--- config.mk ---
export PLATFORM = asap7
export DESIGN_NAME = sram_port_master
export DESIGN_NICKNAME = d
export VERILOG_FILES = /design/src/rtl/sram_port_pkg.sv /design/src/rtl/sram_rsp_fifo.sv /design/src/rtl/sram_port_master.sv
export SDC_FILE = /design/constraint.sdc
export NUM_CORES = 1
export LEC_CHECK = 0
export ABC_AREA = 1
export BUFFER_PORTS_ARGS = -buffer_cell BUFx3_ASAP7_75t_R
export CORE_MARGIN = 1
export CORE_UTILIZATION = 25
export CORNER = BC
export CTS_CLUSTER_SIZE = 20
export DETAILED_ROUTE_END_ITERATION = 6
export GPL_ROUTABILITY_DRIVEN = 1
export HOLD_SLACK_MARGIN = 2.0
export PLACE_DENSITY = 0.58
export SYNTH_ARGS = -nofsm -noshare
export SYNTH_HDL_FRONTEND = slang
export SYNTH_SLANG_ARGS = --single-unit
--- constraint.sdc ---
# times in ps, capacitances in fF
create_clock -name clk -period 270 [get_ports clk]
set_clock_uncertainty 10 [all_clocks]
set_input_delay 54 -clock clk [delete_from_list [all_inputs] [get_ports clk]]
set_output_delay 54 -clock clk [all_outputs]
set_load 5 [all_outputs]
--- src/rtl/sram_port_pkg.sv ---
// sram_port_pkg: shared types for the SRAM port master and its response FIFO.
// Holds the controller state encoding. There are no ports.
package sram_port_pkg;
   typedef enum logic {S_INIT, S_RUN} state_t;
endpackage

--- src/rtl/sram_rsp_fifo.sv ---
// sram_rsp_fifo: 2-entry read-response FIFO with occupancy count, no bypass.
// Ports: clk, rst_n (async active-low) | push_i/data_i write side |
//        pop_i/data_o read side | count_o occupancy (0..2).
module sram_rsp_fifo #(
   parameter int W = 32
) (
   input  logic         clk,
   input  logic         rst_n,
   input  logic         push_i,
   input  logic         pop_i,
   input  logic [W-1:0] data_i,
   output logic [W-1:0] data_o,
   output logic [1:0]   count_o
);
   logic [W-1:0] r_mem [2];
   logic         r_rd, r_wr;
   logic [1:0]   r_count;
   logic         w_push, w_pop;
   assign w_push  = push_i && r_count != 2'd2;
   assign w_pop   = pop_i && r_count != 2'd0;
   assign data_o  = r_mem[r_rd];
   assign count_o = r_count;
   always_ff @(posedge clk or negedge rst_n) begin
      if (!rst_n) begin
         r_mem[0] <= '0;
         r_mem[1] <= '0;
         r_rd     <= 1'b0;
         r_wr     <= 1'b0;
         r_count  <= 2'd0;
      end else begin
         if (w_push) begin
            r_mem[r_wr] <= data_i;
            r_wr        <= ~r_wr;
         end
         if (w_pop) r_rd <= ~r_rd;
         r_count <= r_count + {1'b0, w_push} - {1'b0, w_pop};
      end
   end
endmodule

--- src/rtl/sram_port_master.sv ---
// sram_port_master: requester-side controller for one port of a 1-cycle-latency SRAM.
// Ports: clk, rst_n (async active-low) | req_* valid/ready request stream |
//        rsp_* valid/ready read-response stream | flush_i re-initialise pulse |
//        init_done_o high when serving requests | sram_* SRAM port strobes/data.
module sram_port_master
   import sram_port_pkg::*;
#(
   parameter int                    DATA_WIDTH = 32,
   parameter int                    DATA_DEPTH = 1024,
   parameter int                    BYTE_SIZE  = 8,
   parameter logic [DATA_WIDTH-1:0] INIT_VALUE = '0,
   localparam int                   ADDR_W     = $clog2(DATA_DEPTH),
   localparam int                   NB         = DATA_WIDTH / BYTE_SIZE
) (
   input  logic                  clk,
   input  logic                  rst_n,
   input  logic                  req_valid_i,
   output logic                  req_ready_o,
   input  logic [ADDR_W-1:0]     req_addr_i,
   input  logic [NB-1:0]         req_we_i,
   input  logic [DATA_WIDTH-1:0] req_wdata_i,
   output logic                  rsp_valid_o,
   input  logic                  rsp_ready_i,
   output logic [DATA_WIDTH-1:0] rsp_rdata_o,
   input  logic                  flush_i,
   output logic                  init_done_o,
   output logic                  sram_en_o,
   output logic [NB-1:0]         sram_we_o,
   output logic [ADDR_W-1:0]     sram_addr_o,
   output logic [DATA_WIDTH-1:0] sram_wdata_o,
   input  logic [DATA_WIDTH-1:0] sram_rdata_i
);
   typedef struct packed {
      logic [ADDR_W-1:0]     addr;
      logic [NB-1:0]         we;
      logic [DATA_WIDTH-1:0] wdata;
   } req_t;
   state_t                r_state, w_state_nxt;
   logic [ADDR_W-1:0]     r_init_ptr;
   logic                  r_flush_pending, r_inflight;
   logic [1:0]            w_count;
   logic [DATA_WIDTH-1:0] w_head;
   logic                  w_empty, w_accept, w_push, w_pop, w_last;
   logic [2:0]            w_occ;
   req_t                  w_req;
   assign w_req       = '{addr: req_addr_i, we: req_we_i, wdata: req_wdata_i};
   assign w_empty     = w_count == 2'd0;
   assign w_last      = r_init_ptr == ADDR_W'(DATA_DEPTH - 1);
   assign w_occ       = {1'b0, w_count} + {2'b00, r_inflight};
   // Ready depends only on registered state so consumer backpressure never
   // reaches the request side combinationally.
   assign req_ready_o = r_state == S_RUN && !r_flush_pending && w_occ < 3'd2;
   assign w_accept    = req_valid_i && req_ready_o;
   assign init_done_o = r_state == S_RUN;
   assign rsp_valid_o = !w_empty || r_inflight;
   // The FIFO head is always older than the in-flight word, so it goes first;
   // an in-flight word that the consumer does not take this cycle is parked.
   assign w_pop       = !w_empty && rsp_ready_i;
   assign w_push      = r_inflight && !(w_empty && rsp_ready_i);
   assign rsp_rdata_o = !w_empty ? w_head : r_inflight ? sram_rdata_i : '0;
   sram_rsp_fifo #(.W(DATA_WIDTH)) u_fifo (
      .clk     (clk),
      .rst_n   (rst_n),
      .push_i  (w_push),
      .pop_i   (w_pop),
      .data_i  (sram_rdata_i),
      .data_o  (w_head),
      .count_o (w_count)
   );
   // Sweep strobes are gated with rst_n so the port is quiet while reset is held.
   always_comb begin
      w_state_nxt  = r_state;
      sram_en_o    = 1'b0;
      sram_we_o    = '0;
      sram_addr_o  = w_req.addr;
      sram_wdata_o = w_req.wdata;
      if (r_state == S_INIT) begin
         sram_en_o    = rst_n;
         sram_we_o    = {NB{rst_n}};
         sram_addr_o  = r_init_ptr;
         sram_wdata_o = rst_n ? INIT_VALUE : '0;
         w_state_nxt  = w_last ? S_RUN : S_INIT;
      end else begin
         sram_en_o   = w_accept;
         sram_we_o   = w_accept ? w_req.we : '0;
         w_state_nxt = (r_flush_pending && !r_inflight && w_empty) ? S_INIT : S_RUN;
      end
   end
   always_ff @(posedge clk or negedge rst_n) begin
      if (!rst_n) begin
         r_state         <= S_INIT;
         r_init_ptr      <= '0;
         r_flush_pending <= 1'b0;
         r_inflight      <= 1'b0;
      end else begin
         r_state         <= w_state_nxt;
         r_init_ptr      <= (r_state == S_INIT && !w_last) ? r_init_ptr + 1'b1 : '0;
         r_inflight      <= w_accept && w_req.we == '0;
         r_flush_pending <= r_state == S_RUN && w_state_nxt == S_RUN && (r_flush_pending || flush_i);
         assert (w_occ <= 3'd2);
      end
   end
endmodule

# After elaboration in Yosys (flattened, before gate mapping)
# Index checks and enable logic that the tools add are counted.
dict set report classes {
  n_eq_ne 2
  n_mux 17
  mul 0
  add_sub_neg 4
  n_lt_le_gt_ge 4
  div_mod_pow 0
  shift 0
  reduce_logical 25
  n_bitwise 5
}
# op count
set op_table {}
lappend op_table {{$mux W32} 7}
lappend op_table {{$bwmux W64} 1}
lappend op_table {{$demux W32 S1} 1}
lappend op_table {{$mux W10} 2}
lappend op_table {{$logic_and A1 B1 Y1} 15}
lappend op_table {{$add A10 B1 Y10 const B} 1}
lappend op_table {{$eq A10 B10 Y1 const B} 1}
lappend op_table {{$mux W4} 2}
lappend op_table {{$logic_not A1 Y1} 5}
lappend op_table {{$ge A2 B2 Y1 const B} 2}
lappend op_table {{$logic_not A4 Y1} 1}
lappend op_table {{$mux W1} 4}
lappend op_table {{$not A1 Y2} 2}
lappend op_table {{$add A2 B1 Y3} 1}
lappend op_table {{$lt A3 B2 Y1 const B} 1}
lappend op_table {{$not A1 Y1} 3}
lappend op_table {{$add A2 B1 Y2} 1}
lappend op_table {{$logic_not A2 Y1} 1}
lappend op_table {{$logic_or A1 B1 Y1} 2}
lappend op_table {{$lt A2 B1 Y1 const B} 1}
lappend op_table {{$ne A2 B2 Y1 const B} 1}
lappend op_table {{$reduce_bool A2 Y1} 1}
lappend op_table {{$sub A2 B1 Y2} 1}
dict set report totals {
  mem_bits_rw 0
  in_bits 83
  word_cells 66
  n_memories 0
  latch_bits 0
  output_inout_bits 82
  rom_bits 0
  ff_bits 81
}

# Depth between registers and ports, before layout
# Gate-level depths: netlist of run 1.
dict set report logic_depth {
  depth_word 7
  depth_mapped 7
  ltp_nobuf 6
}

# By module
# Synthesis of run 1 repeated with hierarchy kept, for this count alone.
dict set report hier_totals {
  cells_unflattened 656
  area_unflattened_um2 92.583
}
# module area_per_inst_um2 instances seq_area_each_um2 cells_per_inst
set by_module_without_submodules {}
lappend by_module_without_submodules {sram_rsp_fifo 69.649 1 25.777 441}
lappend by_module_without_submodules {sram_port_master 22.934 1 4.928 215}

# Least setup slack after synthesis of run 1
# No wires, ideal clock.
dict set report synth_path {
  path_type {register to output}
  from {register r_state (netlist: init_done_o)}
  to {output req_ready_o}
  setup_slack_ps 52.3
  t_required_ps 206.0
  stages_incl_launch_ff 5
  arrival_ps 153.7
  n_path_buf 2
  path_cell_list {DFFASRHQNx1 BUFx2 INVx1 BUFx2 AND4x1}
}
dict set report synth_via {
  elab_chain_cells 2
}
# element line_no
set synth_rtl {}
lappend synth_rtl {{from (decl)} sram_port_master.sv:38} ;# state_t r_state, w_state_nxt;
lappend synth_rtl {{from (signal assigned)} sram_port_master.sv:96} ;# r_state <= w_state_nxt;
lappend synth_rtl {{$logic_and A1 B1 Y1 (2 in a row)} sram_port_master.sv:52} ;# assign req_ready_o = r_state == S_RUN && !r_flush_pending && w_occ < 3'd2;
lappend synth_rtl {{to (decl)} sram_port_master.sv:18} ;# output logic req_ready_o,
# No other way between the ends.

# Worst setup path in the final report of run 1
dict set report layout_path {
  from {register u_fifo.r_count[0] (netlist: u_fifo.count_o[0])}
  to {output sram_we_o[2]}
}
dict set report layout_via {
  elab_chain_cells 6
}
# element line_no
set layout_rtl {}
lappend layout_rtl {{from (decl)} sram_rsp_fifo.sv:17} ;# logic [1:0] r_count;
lappend layout_rtl {{from (signal assigned)} sram_rsp_fifo.sv:36} ;# r_count <= r_count + {1'b0, w_push} - {1'b0, w_pop};
lappend layout_rtl {{$add A2 B1 Y3} sram_port_master.sv:49} ;# assign w_occ = {1'b0, w_count} + {2'b00, r_inflight};
lappend layout_rtl {{$lt A3 B2 Y1} sram_port_master.sv:52}
lappend layout_rtl {{$logic_and A1 B1 Y1} sram_port_master.sv:52}
lappend layout_rtl {{$logic_and A1 B1 Y1} sram_port_master.sv:53} ;# assign w_accept = req_valid_i && req_ready_o;
lappend layout_rtl {{$mux W4} sram_port_master.sv:85} ;# sram_we_o = w_accept ? w_req.we : '0;
lappend layout_rtl {{$mux W4} sram_port_master.sv:77} ;# if (r_state == S_INIT) begin
lappend layout_rtl {{to (decl)} sram_port_master.sv:28} ;# output logic [NB-1:0] sram_we_o,
# No other way between the ends.

==> flow_metrics.py, run 1 <==
metrics = {
    "route": {
        "drt_first_pass_iters": 2,
        "drt_iter0_markers": 36,
        "viasPerCell": 5.88,
        "num_vias": 5408,
        "drt-total-wl_mm": 1.64,
        "drc_errors": 0,
        "antenna_left": 0,
        "wl_per_cell_um": 1.78,
    },
    "sta": {
        "setup_viol": 0,
        "period_needed_ps": 266,
        "rsz0062_at_grt": "yes",
        "hold_violations": 0,
        "timing.final.ws_setup_ps": 3.54,
        "worstMarginPinSlew_ps": 118,
        "max_freq_mhz": 3750,
        "slew_viol_final": 0,
        "fin_crit_sh_pct": 98.7,
        "max_slew_margin_pct": 63.0,
        "setup-tns-final_ps": 0,
    },
    "placed_design": {
        "pre_cts_ws_ps": 32.6,
        "post-dp-hpwl_mm": 1.21,
        "dp.cells": 889,
        "place.gp.congestion": 0.539,
        "portBuffers": 164,
        "placedInstanceArea_um2": 92.7,
    },
    "floorplanning": {
        "die_w_um": 19.0,
        "initial_core_util_pct": 25.5,
        "dieArea_um2": 362,
        "die_y_um": 19.0,
        "ios": 165,
        "num_rows": 62,
        "core_um2": 284,
    },
    "worst_setup_path": {
        "end_kind": "output pin",
        "crit_required_ps": 206,
        "critPathMaxFanout": 6,
        "crit_path_start": "u_fifo.count_o[0]",
        "rr_worst_depth": 9,
        "arrival_ps": 202,
        "crit_type": "reg2out",
        "crit_path_start_kind": "flop",
        "r2r_end": "u_fifo.r_mem[27]",
        "worst-r2r-setup-slack_ps": 29,
        "r2r-start": "u_fifo.count_o[0]",
    },
    "outcome": {
        "outcome": "completed",
    },
    "worst_hold_path": {
        "hold_start": "sram_rdata_i[11]",
        "min_path_cells": 3,
        "hold_class": "in2reg",
        "min_to": "u_fifo.r_mem[11]",
    },
    "cts": {
        "cts.sinks": 81,
        "clock_path_buffers": 2,
        "insertion_delay_ps": 49,
        "cts_buffers": 9,
        "clkTransAtPathRegs_ps": 21,
        "cts-root-buf": "BUFx4",
        "cts_tree": "done",
        "h-tree-depth": 3,
    },
    "global_route": {
        "first_global_vias": 5149,
        "grt_max_degree": 81,
        "grt.total_usage_pct": 5.56,
        "grt_overflow": 0,
        "grt_pass1_wl_mm": 2.57,
    },
    "logic_synthesis": {
        "syn_area_um2": 72.5,
        "synth_area_leader_cell": "DFFASRHQNx1",
        "synth.area.top_cells": "DFFASRHQNx1 (42%), NOR2x1 (14%), AOI21x1 (11%), AO21x1 (8.9%), AND2x2 (4.2%)",
        "avgSynthCellArea_um2": 0.134,
        "netlist.area_leader.share_pct": 42.3,
        "synth_seq_cells": 81,
        "yosysWarnings": 1,
        "netlist_instances": 541,
        "synth_seq_area_share_pct": 42.3,
        "ys_types": 23,
    },
    "power_and_ir_drop": {
        "p_leak_nw": 59.2,
        "combPwrFrac_pct": 61.1,
        "power_density_nw_per_um2": 17400,
        "irDropWorstVdd_uv": 5990,
        "p_clk_share_pct": 16.0,
        "p_seq_share_pct": 22.9,
        "swShare_pct": 43.8,
        "p_int_w": 0.000944,
        "p_sw_w": 0.000736,
    },
    "finish": {
        "finalInstanceArea_um2": 96.4,
        "layout.nets": 874,
        "final_cell_mix": "BUFx3 (178), NOR2x1 (111), DFFASRHQNx1 (81), TIEHIx1 (81), AO21x1 (74)",
        "final_common_cell": "BUFx3",
        "fin_cells": 920,
        "antenna_cells": 0,
        "syn2layout_area_growth_pct": 33.0,
        "layout-drive-gt1-share_pct": 34.9,
    },
    "job": {
        "cap_violations": 0,
    },
}
## synth_stat cells (all sizes together)
cell type  count
INV           53
DFFASRHQN     81
OR2            1
BUF           35
TIEHI          1
AND4           1
XNOR2          5
AND3          32
NAND3          1
OR4            2
NAND2         13
AOI21         68
OA21           2
AND2          35
OAI21          7
XOR2           7
NOR2         123
AO21          74
## flip-flops by register name, indices dropped and copies added, names as in the netlist
name,flops
init_done_o,1
r_init_ptr,10
u_fifo.r_wr,1
u_fifo.r_rd,1
r_flush_pending,1
r_inflight,1
u_fifo.count_o,2
u_fifo.r_mem,64
## worst max-delay path, stage by stage (launching register included)
cell and delay (ps):
DFFASRHQNx1 48, BUFx3 18, NOR2x2 10, OR4x2 43, OAI21x1 13, BUFx3 18
## stage by stage
step	total power, W	util [%]	hold slack, ps
final	0.00168	34.0	5.51
after global routing	0.00175	34.0	2.25
after CTS	0.00166	33.5	3.39
after detailed placement	0.00136	32.7	29.2
after global placement	0.00136	32.7	29.0
after floorplan	0.00104	-	27.1
## power by group through the flow
stage                     clock network (W)  registers (W)  logic (W)
final                              0.000268       0.000385    0.00103
after global routing               0.000291       0.000386    0.00107
after CTS                          0.000277       0.000387   0.000992
after detailed placement                  0       0.000398   0.000961
after global placement                    0       0.000398   0.000958
after floorplan                           0       0.000396   0.000647
## kinds of logic (layout without fill, tap and decap cells)
logic type             count (synthesis)  after routing  synth area share, %
AND/OR/NAND/NOR                      208            208                 26.2
flip-flops                            81             81                 42.3
buffers and inverters                 88            263                 7.46
other                                  1             81               0.0603
AO/OA/AOI/OAI                        151            151                 21.3
XOR/XNOR                              12             12                 2.65
## per-layer routing
| layer | track usage (%) | part of all wire [%] | wire (µm) |
|---|---|---|---|
| M5 | 2.23 | 4.8 | 78 |
| M6 | 0 | 0 | 0 |
| M4 | 3.15 | 12 | 191 |
| M2 | 12.0 | 40 | 651 |
| M3 | 10.1 | 44 | 720 |
| M7 | 0 | 0 | 0 |
## worst max path at each step
| stage | endpoint | slack (ps) |
|---|---|---|
| after CTS | sram_en_o | 0.3 |
| final | sram_we_o[2] | 4 |
| after detailed placement | rsp_rdata_o[16] | 33 |
| after global routing | sram_we_o[2] | -5 |
| after floorplan | req_ready_o | 52 |
| after global placement | rsp_rdata_o[18] | 31 |
## what timing repair did
item                                    CTS  global route
pin swaps                                 0             3
hold buffers                              2             0
gates cloned                              0             1
resized for setup                        11            14
setup buffers                             5             7
endpoints found under the setup margin   48            37
hold endpoints to repair                  1             0
## area by class of cell
type,count,area [µm²]
Sequential cell,81,30.7
Clock buffer,10,0.991
Timing Repair Buffer,194,18.2
Inverter,53,2.39
Clock inverter,6,0.510
Fill cell,1433,187
Tap cell,124,3.62
Multi-Input combinational cell,371,36.5
Tie cell,81,3.54
(Power assumes the default switching activity.)
==> run 2: changes to the inputs <==
Settings changed: PLACE_DENSITY 0.58 to 0.57, SLEW_MARGIN set to 30, SYNTH_HIERARCHICAL set to 1, SYNTH_MINIMUM_KEEP_SIZE set to 0.
==> flow_metrics.py, run 2 <==
metrics = {
    "floorplanning": {
        "die_w_um": 21.2,
        "num_rows": 70,
        "ios": 165,
        "dieArea_um2": 451,
        "core_um2": 362,
        "initial_core_util_pct": 25.6,
        "die_y_um": 21.2,
    },
    "logic_synthesis": {
        "yosysMostFrequentCell": "INVx1",
        "synth_seq_area_share_pct": 33.2,
        "async_reset_ff_share_pct": 100,
        "synth_top_flop_cell": "DFFASRHQNx1",
        "netlist.area_leader.share_pct": 33.2,
        "syn_area_um2": 92.6,
        "synth_common_cells": "INVx1 (82), DFFASRHQNx1 (81), AO21x1 (75)",
        "synth.area.top_cells": "DFFASRHQNx1 (33%), NAND3x2 (9.4%), OAI21x1 (8.9%), AO21x1 (7.1%), NAND2x2 (6.6%)",
        "synth_area_leader_cell": "DFFASRHQNx1",
        "yosysWarnings": 33,
        "netlist_instances": 656,
        "synth_seq_cells": 81,
        "ys_types": 29,
        "avgSynthCellArea_um2": 0.141,
    },
    "power_and_ir_drop": {
        "power_density_nw_per_um2": 7050,
        "p_leak_nw": 75.1,
        "irDropWorstVdd_uv": 4750,
    },
    "cts": {
        "clock_path_buffers": 2,
        "cts-root-buf": "BUFx4",
        "cts_tree": "done",
        "cts.sinks": 81,
        "h-tree-depth": 3,
        "cts_buffers": 9,
        "clkTransAtPathRegs_ps": 19,
        "insertion_delay_ps": 49,
    },
    "sta": {
        "max_freq_mhz": 3680,
        "timing.final.ws_setup_ps": -1.91,
        "rsz0062_at_grt": "yes",
        "setup_viol": 8,
        "max_slew_margin_pct": 54.5,
        "slew_viol_final": 0,
        "period_needed_ps": 272,
        "worstMarginPinSlew_ps": 145,
        "setup-tns-final_ps": -6.22,
        "hold_violations": 0,
        "fin_crit_sh_pct": 101,
    },
    "worst_setup_path": {
        "cp_cell_sequence": "INVx3 > NOR2x2 > BUFx6f > INVx6 > BUFx12f > AO21x1 > BUFx3",
        "crit_required_ps": 206,
        "r2r-start": "u_fifo/count_o[0]",
        "crit_path_start_kind": "flop",
        "worst-r2r-setup-slack_ps": 23,
        "critPathMaxFanout": 7,
        "end_kind": "output pin",
        "arrival_ps": 208,
        "crit_type": "reg2out",
        "r2r_end": "u_fifo/count_o[0]",
        "cp_slowest_stage_delay_ps": 50,
        "critical_path.slowest_cell": "DFFASRHQNx1",
        "critPathTopFamily": "buffers and inverters",
        "critPathBufInv": 5,
        "rr_worst_depth": 11,
    },
    "global_route": {
        "first_global_vias": 6381,
        "grt.total_usage_pct": 6.15,
        "grt_overflow": 0,
        "grt_pass1_wl_mm": 3.48,
        "grt_max_degree": 81,
    },
    "placed_design": {
        "place.gp.congestion": 0.546,
        "portBuffers": 164,
        "dp.cells": 1016,
        "post-dp-hpwl_mm": 1.52,
        "placedInstanceArea_um2": 112,
    },
    "route": {
        "highest_layer": "M5",
        "viasPerCell": 6.11,
        "m3_length_mm": 1.03,
        "wl_m4_um": 176,
        "drt_first_pass_iters": 3,
        "drt-total-wl_mm": 2.26,
        "antenna_left": 0,
        "wl_m2_um": 987,
        "num_vias": 6448,
        "drt_iter0_markers": 113,
        "wl_per_cell_um": 2.14,
        "drc_errors": 0,
    },
    "finish": {
        "largest_register_ffs": 64,
        "finalInstanceArea_um2": 117,
        "top_register": "u_fifo/r_mem",
        "fillers": 1712,
        "layout-drive-gt1-share_pct": 39.3,
        "syn2layout_area_growth_pct": 26.9,
        "final_common_cell": "BUFx3",
        "ff_latch_area_um2": 30.7,
        "layout.nets": 993,
        "fin_cells": 1055,
        "multiInputGateArea_um2": 52.5,
        "antenna_cells": 0,
        "post-route-util_pct": 32.4,
        "final_cell_mix": "BUFx3 (187), INVx1 (81), DFFASRHQNx1 (81), TIEHIx1 (81), AO21x1 (75)",
    },
    "worst_hold_path": {
        "hold_start": "flush_i",
        "hold_class": "in2reg",
        "min_path_cells": 2,
        "min_to": "r_flush_pending",
    },
    "outcome": {
        "outcome": "finished, violations left",
        "violations": "setup timing",
    },
    "job": {
        "cap_violations": 0,
    },
}
-- run 2: routing by layer --
layer  vias to the layer above  track usage (%)
M2                        3596             14.6
M7                           -                0
M6                           0                0
M5                           0             1.67
M4                          73             2.57
M1                        2491                -
M3                         288             11.4
-- run 2: report_power, final --
group,internal [W],switching [W],leakage [nW]
Sequential,0.000258,0.00000301,8.20
Clock,0.000162,0.000164,1.47
Combinational,0.0000860,0.000156,65.4
Total,0.000505,0.000323,75.1
-- run 2: how the worst max path moves through the flow --
stage	slack [ps]	from	cells after the start	endpoint
after floorplan	2	u_fifo/count_o[0]	11	u_fifo/r_mem[32]
after global placement	24	u_fifo/count_o[0]	10	u_fifo/count_o[0]
after detailed placement	23	u_fifo/count_o[0]	10	u_fifo/count_o[0]
after CTS	-7	u_fifo/count_o[0]	6	sram_we_o[0]
after global routing	-14	u_fifo/count_o[0]	7	rsp_rdata_o[26]
final	-2	u_fifo/count_o[0]	7	rsp_rdata_o[28]
-- run 2: final cells by class --
cell class                 count  area share, %
multi-input combinational    436           44.7
sequential                    81           26.1
timing repair buffer         213           17.5
inverter                      87           3.48
tap                          140           3.48
tie                           81           3.02
clock buffer                  15           1.51
timing repair inverter         1         0.0745
clock inverter                 1         0.0621
-- run 2: cells by family after synthesis --
group / Yosys count / synth area share, %
other cells: 2 / 0.0945
xor+xnor: 10 / 1.73
buf+inv: 137 / 10.1
compound gates: 156 / 17.3
flops: 81 / 33.2
simple gates: 270 / 37.6
-- run 2: worst reg2reg max path, delay by kind of cell (launching register included) --
kind,cells,stage delay [ps]
compound gates,3,46
simple gates,2,34
buf+inv,6,96
flops,1,50
-- run 2: what timing repair did --
| action | in CTS | in global routing |
|---|---|---|
| setup buffers | 14 | 1 |
| pin swaps | 12 | 10 |
| resized for setup | 37 | 4 |
| setup endpoints to repair | 64 | 38 |
| gates cloned | 5 | 1 |
| hold buffers | 2 | 0 |
| endpoints found under the hold margin | 1 | 0 |
-- run 2: through the flow --
stage | total power (W) | setup WS, ps | hold slack [ps]
final | 0.000829 | -1.91 | 7.79
after global routing | 0.000863 | -14.3 | 3.23
after CTS | 0.000837 | -6.74 | 4.27
after detailed placement | 0.000474 | 23.1 | 34.9
after global placement | 0.000476 | 24.0 | 34.4
after floorplan | 0.000396 | 2.09 | 27.1
==> run 3: changes to the inputs <==
Settings changed: PLACE_DENSITY 0.57 to 0.58.
Clock period 270 ps to 250 ps, I/O delays scaled along.
==> flow_metrics.py, run 3 (synthesis results as in run 2) <==
metrics = {
    "finish": {
        "antenna_cells": 0,
        "top_register": "u_fifo/r_mem",
        "multiInputGateArea_um2": 54.2,
        "layout-drive-gt1-share_pct": 41.5,
        "final_common_cell": "BUFx3",
        "largest_register_ffs": 64,
        "syn2layout_area_growth_pct": 34.3,
        "finalInstanceArea_um2": 124,
        "layout.nets": 1011,
        "post-route-util_pct": 34.3,
        "ff_latch_area_um2": 30.7,
        "fillers": 1692,
        "final_cell_mix": "BUFx3 (158), INVx1 (81), DFFASRHQNx1 (81), TIEHIx1 (81), AO21x1 (75)",
    },
    "placed_design": {
        "portBuffers": 164,
        "placedInstanceArea_um2": 113,
        "place.gp.congestion": 0.544,
        "pre_cts_ws_ps": 10.5,
        "post-dp-hpwl_mm": 1.47,
    },
    "worst_setup_path": {
        "r2r_end": "u_fifo/r_mem[37]",
        "cp_cell_sequence": "INVx3 > NOR2x2 > BUFx12f > AND3x1 > AO21x1 > BUFx3",
        "worst-r2r-setup-slack_ps": 10,
        "crit_path_start_kind": "flop",
        "crit_type": "reg2out",
        "rr_worst_depth": 10,
        "cp_slowest_stage_delay_ps": 51,
        "arrival_ps": 206,
        "critPathMaxFanout": 17,
        "end_kind": "output pin",
        "r2r-start": "u_fifo/count_o[0]",
        "crit_required_ps": 190,
        "critical_path.slowest_cell": "DFFASRHQNx1",
    },
    "power_and_ir_drop": {
        "combPwrFrac_pct": 30.5,
        "swShare_pct": 41.1,
        "p_seq_share_pct": 32.3,
        "p_leak_nw": 85.9,
        "irDropWorstVdd_uv": 5140,
        "p_clk_share_pct": 37.3,
        "p_int_w": 0.000517,
        "power_density_nw_per_um2": 7070,
        "p_sw_w": 0.000362,
    },
    "sta": {
        "period_needed_ps": 266,
        "setup_viol": 76,
        "max_slew_margin_pct": 29.1,
        "hold_slack_ps": 6.69,
        "fin_crit_sh_pct": 107,
        "rsz0062_at_grt": "yes",
        "timing.final.ws_setup_ps": -16.3,
        "hold_violations": 0,
        "setup-tns-final_ps": -669,
        "max_freq_mhz": 3760,
        "slew_viol_final": 0,
        "worstMarginPinSlew_ps": 227,
    },
    "floorplanning": {
        "dieArea_um2": 451,
        "core_um2": 362,
        "ios": 165,
        "initial_core_util_pct": 25.6,
        "die_y_um": 21.2,
        "die_w_um": 21.2,
        "num_rows": 70,
    },
    "route": {
        "drt_first_pass_iters": 2,
        "antenna_left": 0,
        "drc_errors": 0,
        "viasPerCell": 6.13,
        "num_vias": 6575,
        "drt-total-wl_mm": 2.21,
        "drt_iter0_markers": 64,
        "wl_per_cell_um": 2.06,
    },
    "worst_hold_path": {
        "min_to": "u_fifo/r_mem[28]",
        "min_path_cells": 3,
        "hold_start": "sram_rdata_i[28]",
        "hold_class": "in2reg",
    },
    "cts": {
        "cts-root-buf": "BUFx4",
        "cts.sinks": 81,
        "clkTransAtPathRegs_ps": 22,
        "cts_buffers": 9,
        "cts_tree": "done",
        "insertion_delay_ps": 50,
        "h-tree-depth": 3,
        "clock_path_buffers": 2,
    },
    "outcome": {
        "outcome": "finished, violations left",
        "violations": "setup timing",
    },
    "global_route": {
        "grt_max_degree": 51,
        "grt_pass1_wl_mm": 3.38,
        "grt.total_usage_pct": 5.90,
        "grt_overflow": 0,
        "first_global_vias": 6365,
    },
    "job": {
        "cap_violations": 0,
    },
}
[run 3: layer usage]
layer | global-route usage, % | share of wire, % | up-vias | routed length (µm)
M7 | 0 | 0 | - | 0
M4 | 2.73 | 8.6 | 75 | 190
M2 | 13.1 | 41 | 3658 | 898
M5 | 1.68 | 2.8 | 0 | 63
M1 | - | - | 2528 | -
M6 | 0 | 0 | 0 | 0
M3 | 11.4 | 48 | 314 | 1060
[run 3: power by group through the flow]
stage | Combinational (W) | Sequential [W] | Clock [W]
after floorplan | 0.000139 | 0.000290 | 0
after global placement | 0.000224 | 0.000292 | 0
after detailed placement | 0.000225 | 0.000292 | 0
after CTS | 0.000260 | 0.000284 | 0.000339
after global routing | 0.000284 | 0.000284 | 0.000353
final | 0.000268 | 0.000284 | 0.000328
[run 3: worst max path at each step]
| stage | startpoint | slack (ps) | endpoint |
|---|---|---|---|
| 2_1_floorplan | u_fifo/count_o[0] | 2 | u_fifo/r_mem[32] |
| 3_3_place_gp | u_fifo/count_o[0] | 14 | rsp_rdata_o[7] |
| 3_5_place_dp | u_fifo/count_o[0] | 11 | rsp_rdata_o[7] |
| 4_1_cts | u_fifo/count_o[0] | -20 | rsp_rdata_o[14] |
| 5_1_grt | u_fifo/count_o[0] | -30 | rsp_rdata_o[30] |
| 6_report | u_fifo/count_o[0] | -16 | rsp_rdata_o[30] |
[run 3: repair_timing]
| action | 4_1_cts | 5_1_grt |
|---|---|---|
| hold endpoints to repair | 1 | 2 |
| pin swaps | 11 | 21 |
| setup buffers | 13 | 4 |
| hold buffers | 1 | 2 |
| setup endpoints to repair | 82 | 81 |
| gates cloned | 7 | 4 |
| gates resized for setup | 65 | 93 |
[run 3: worst max-delay path: cells and delay by family, from the launching register on]
kind / cells / cell delay (ps)
and+or+nand+nor: 2 / 35
DFF: 1 / 51
buffers and inverters: 3 / 52
AOI/OAI and AO/OA: 1 / 16
[run 3: through the flow]
stage | std cells | total power (W)
after floorplan | 735 | 0.000428
after global placement | 1026 | 0.000516
after detailed placement | 1026 | 0.000517
after CTS | 1063 | 0.000883
after global routing | 1073 | 0.000920
final | 1073 | 0.000879
[run 3: area by class of cell]
type,instances,share of cell area [%]
Tie cell,81,2.85
Multi-Input combinational cell,436,43.6
Clock inverter,4,0.246
Timing Repair Buffer,232,21.0
Clock buffer,12,1.13
Inverter,87,3.26
Tap cell,140,3.28
Sequential cell,81,24.7
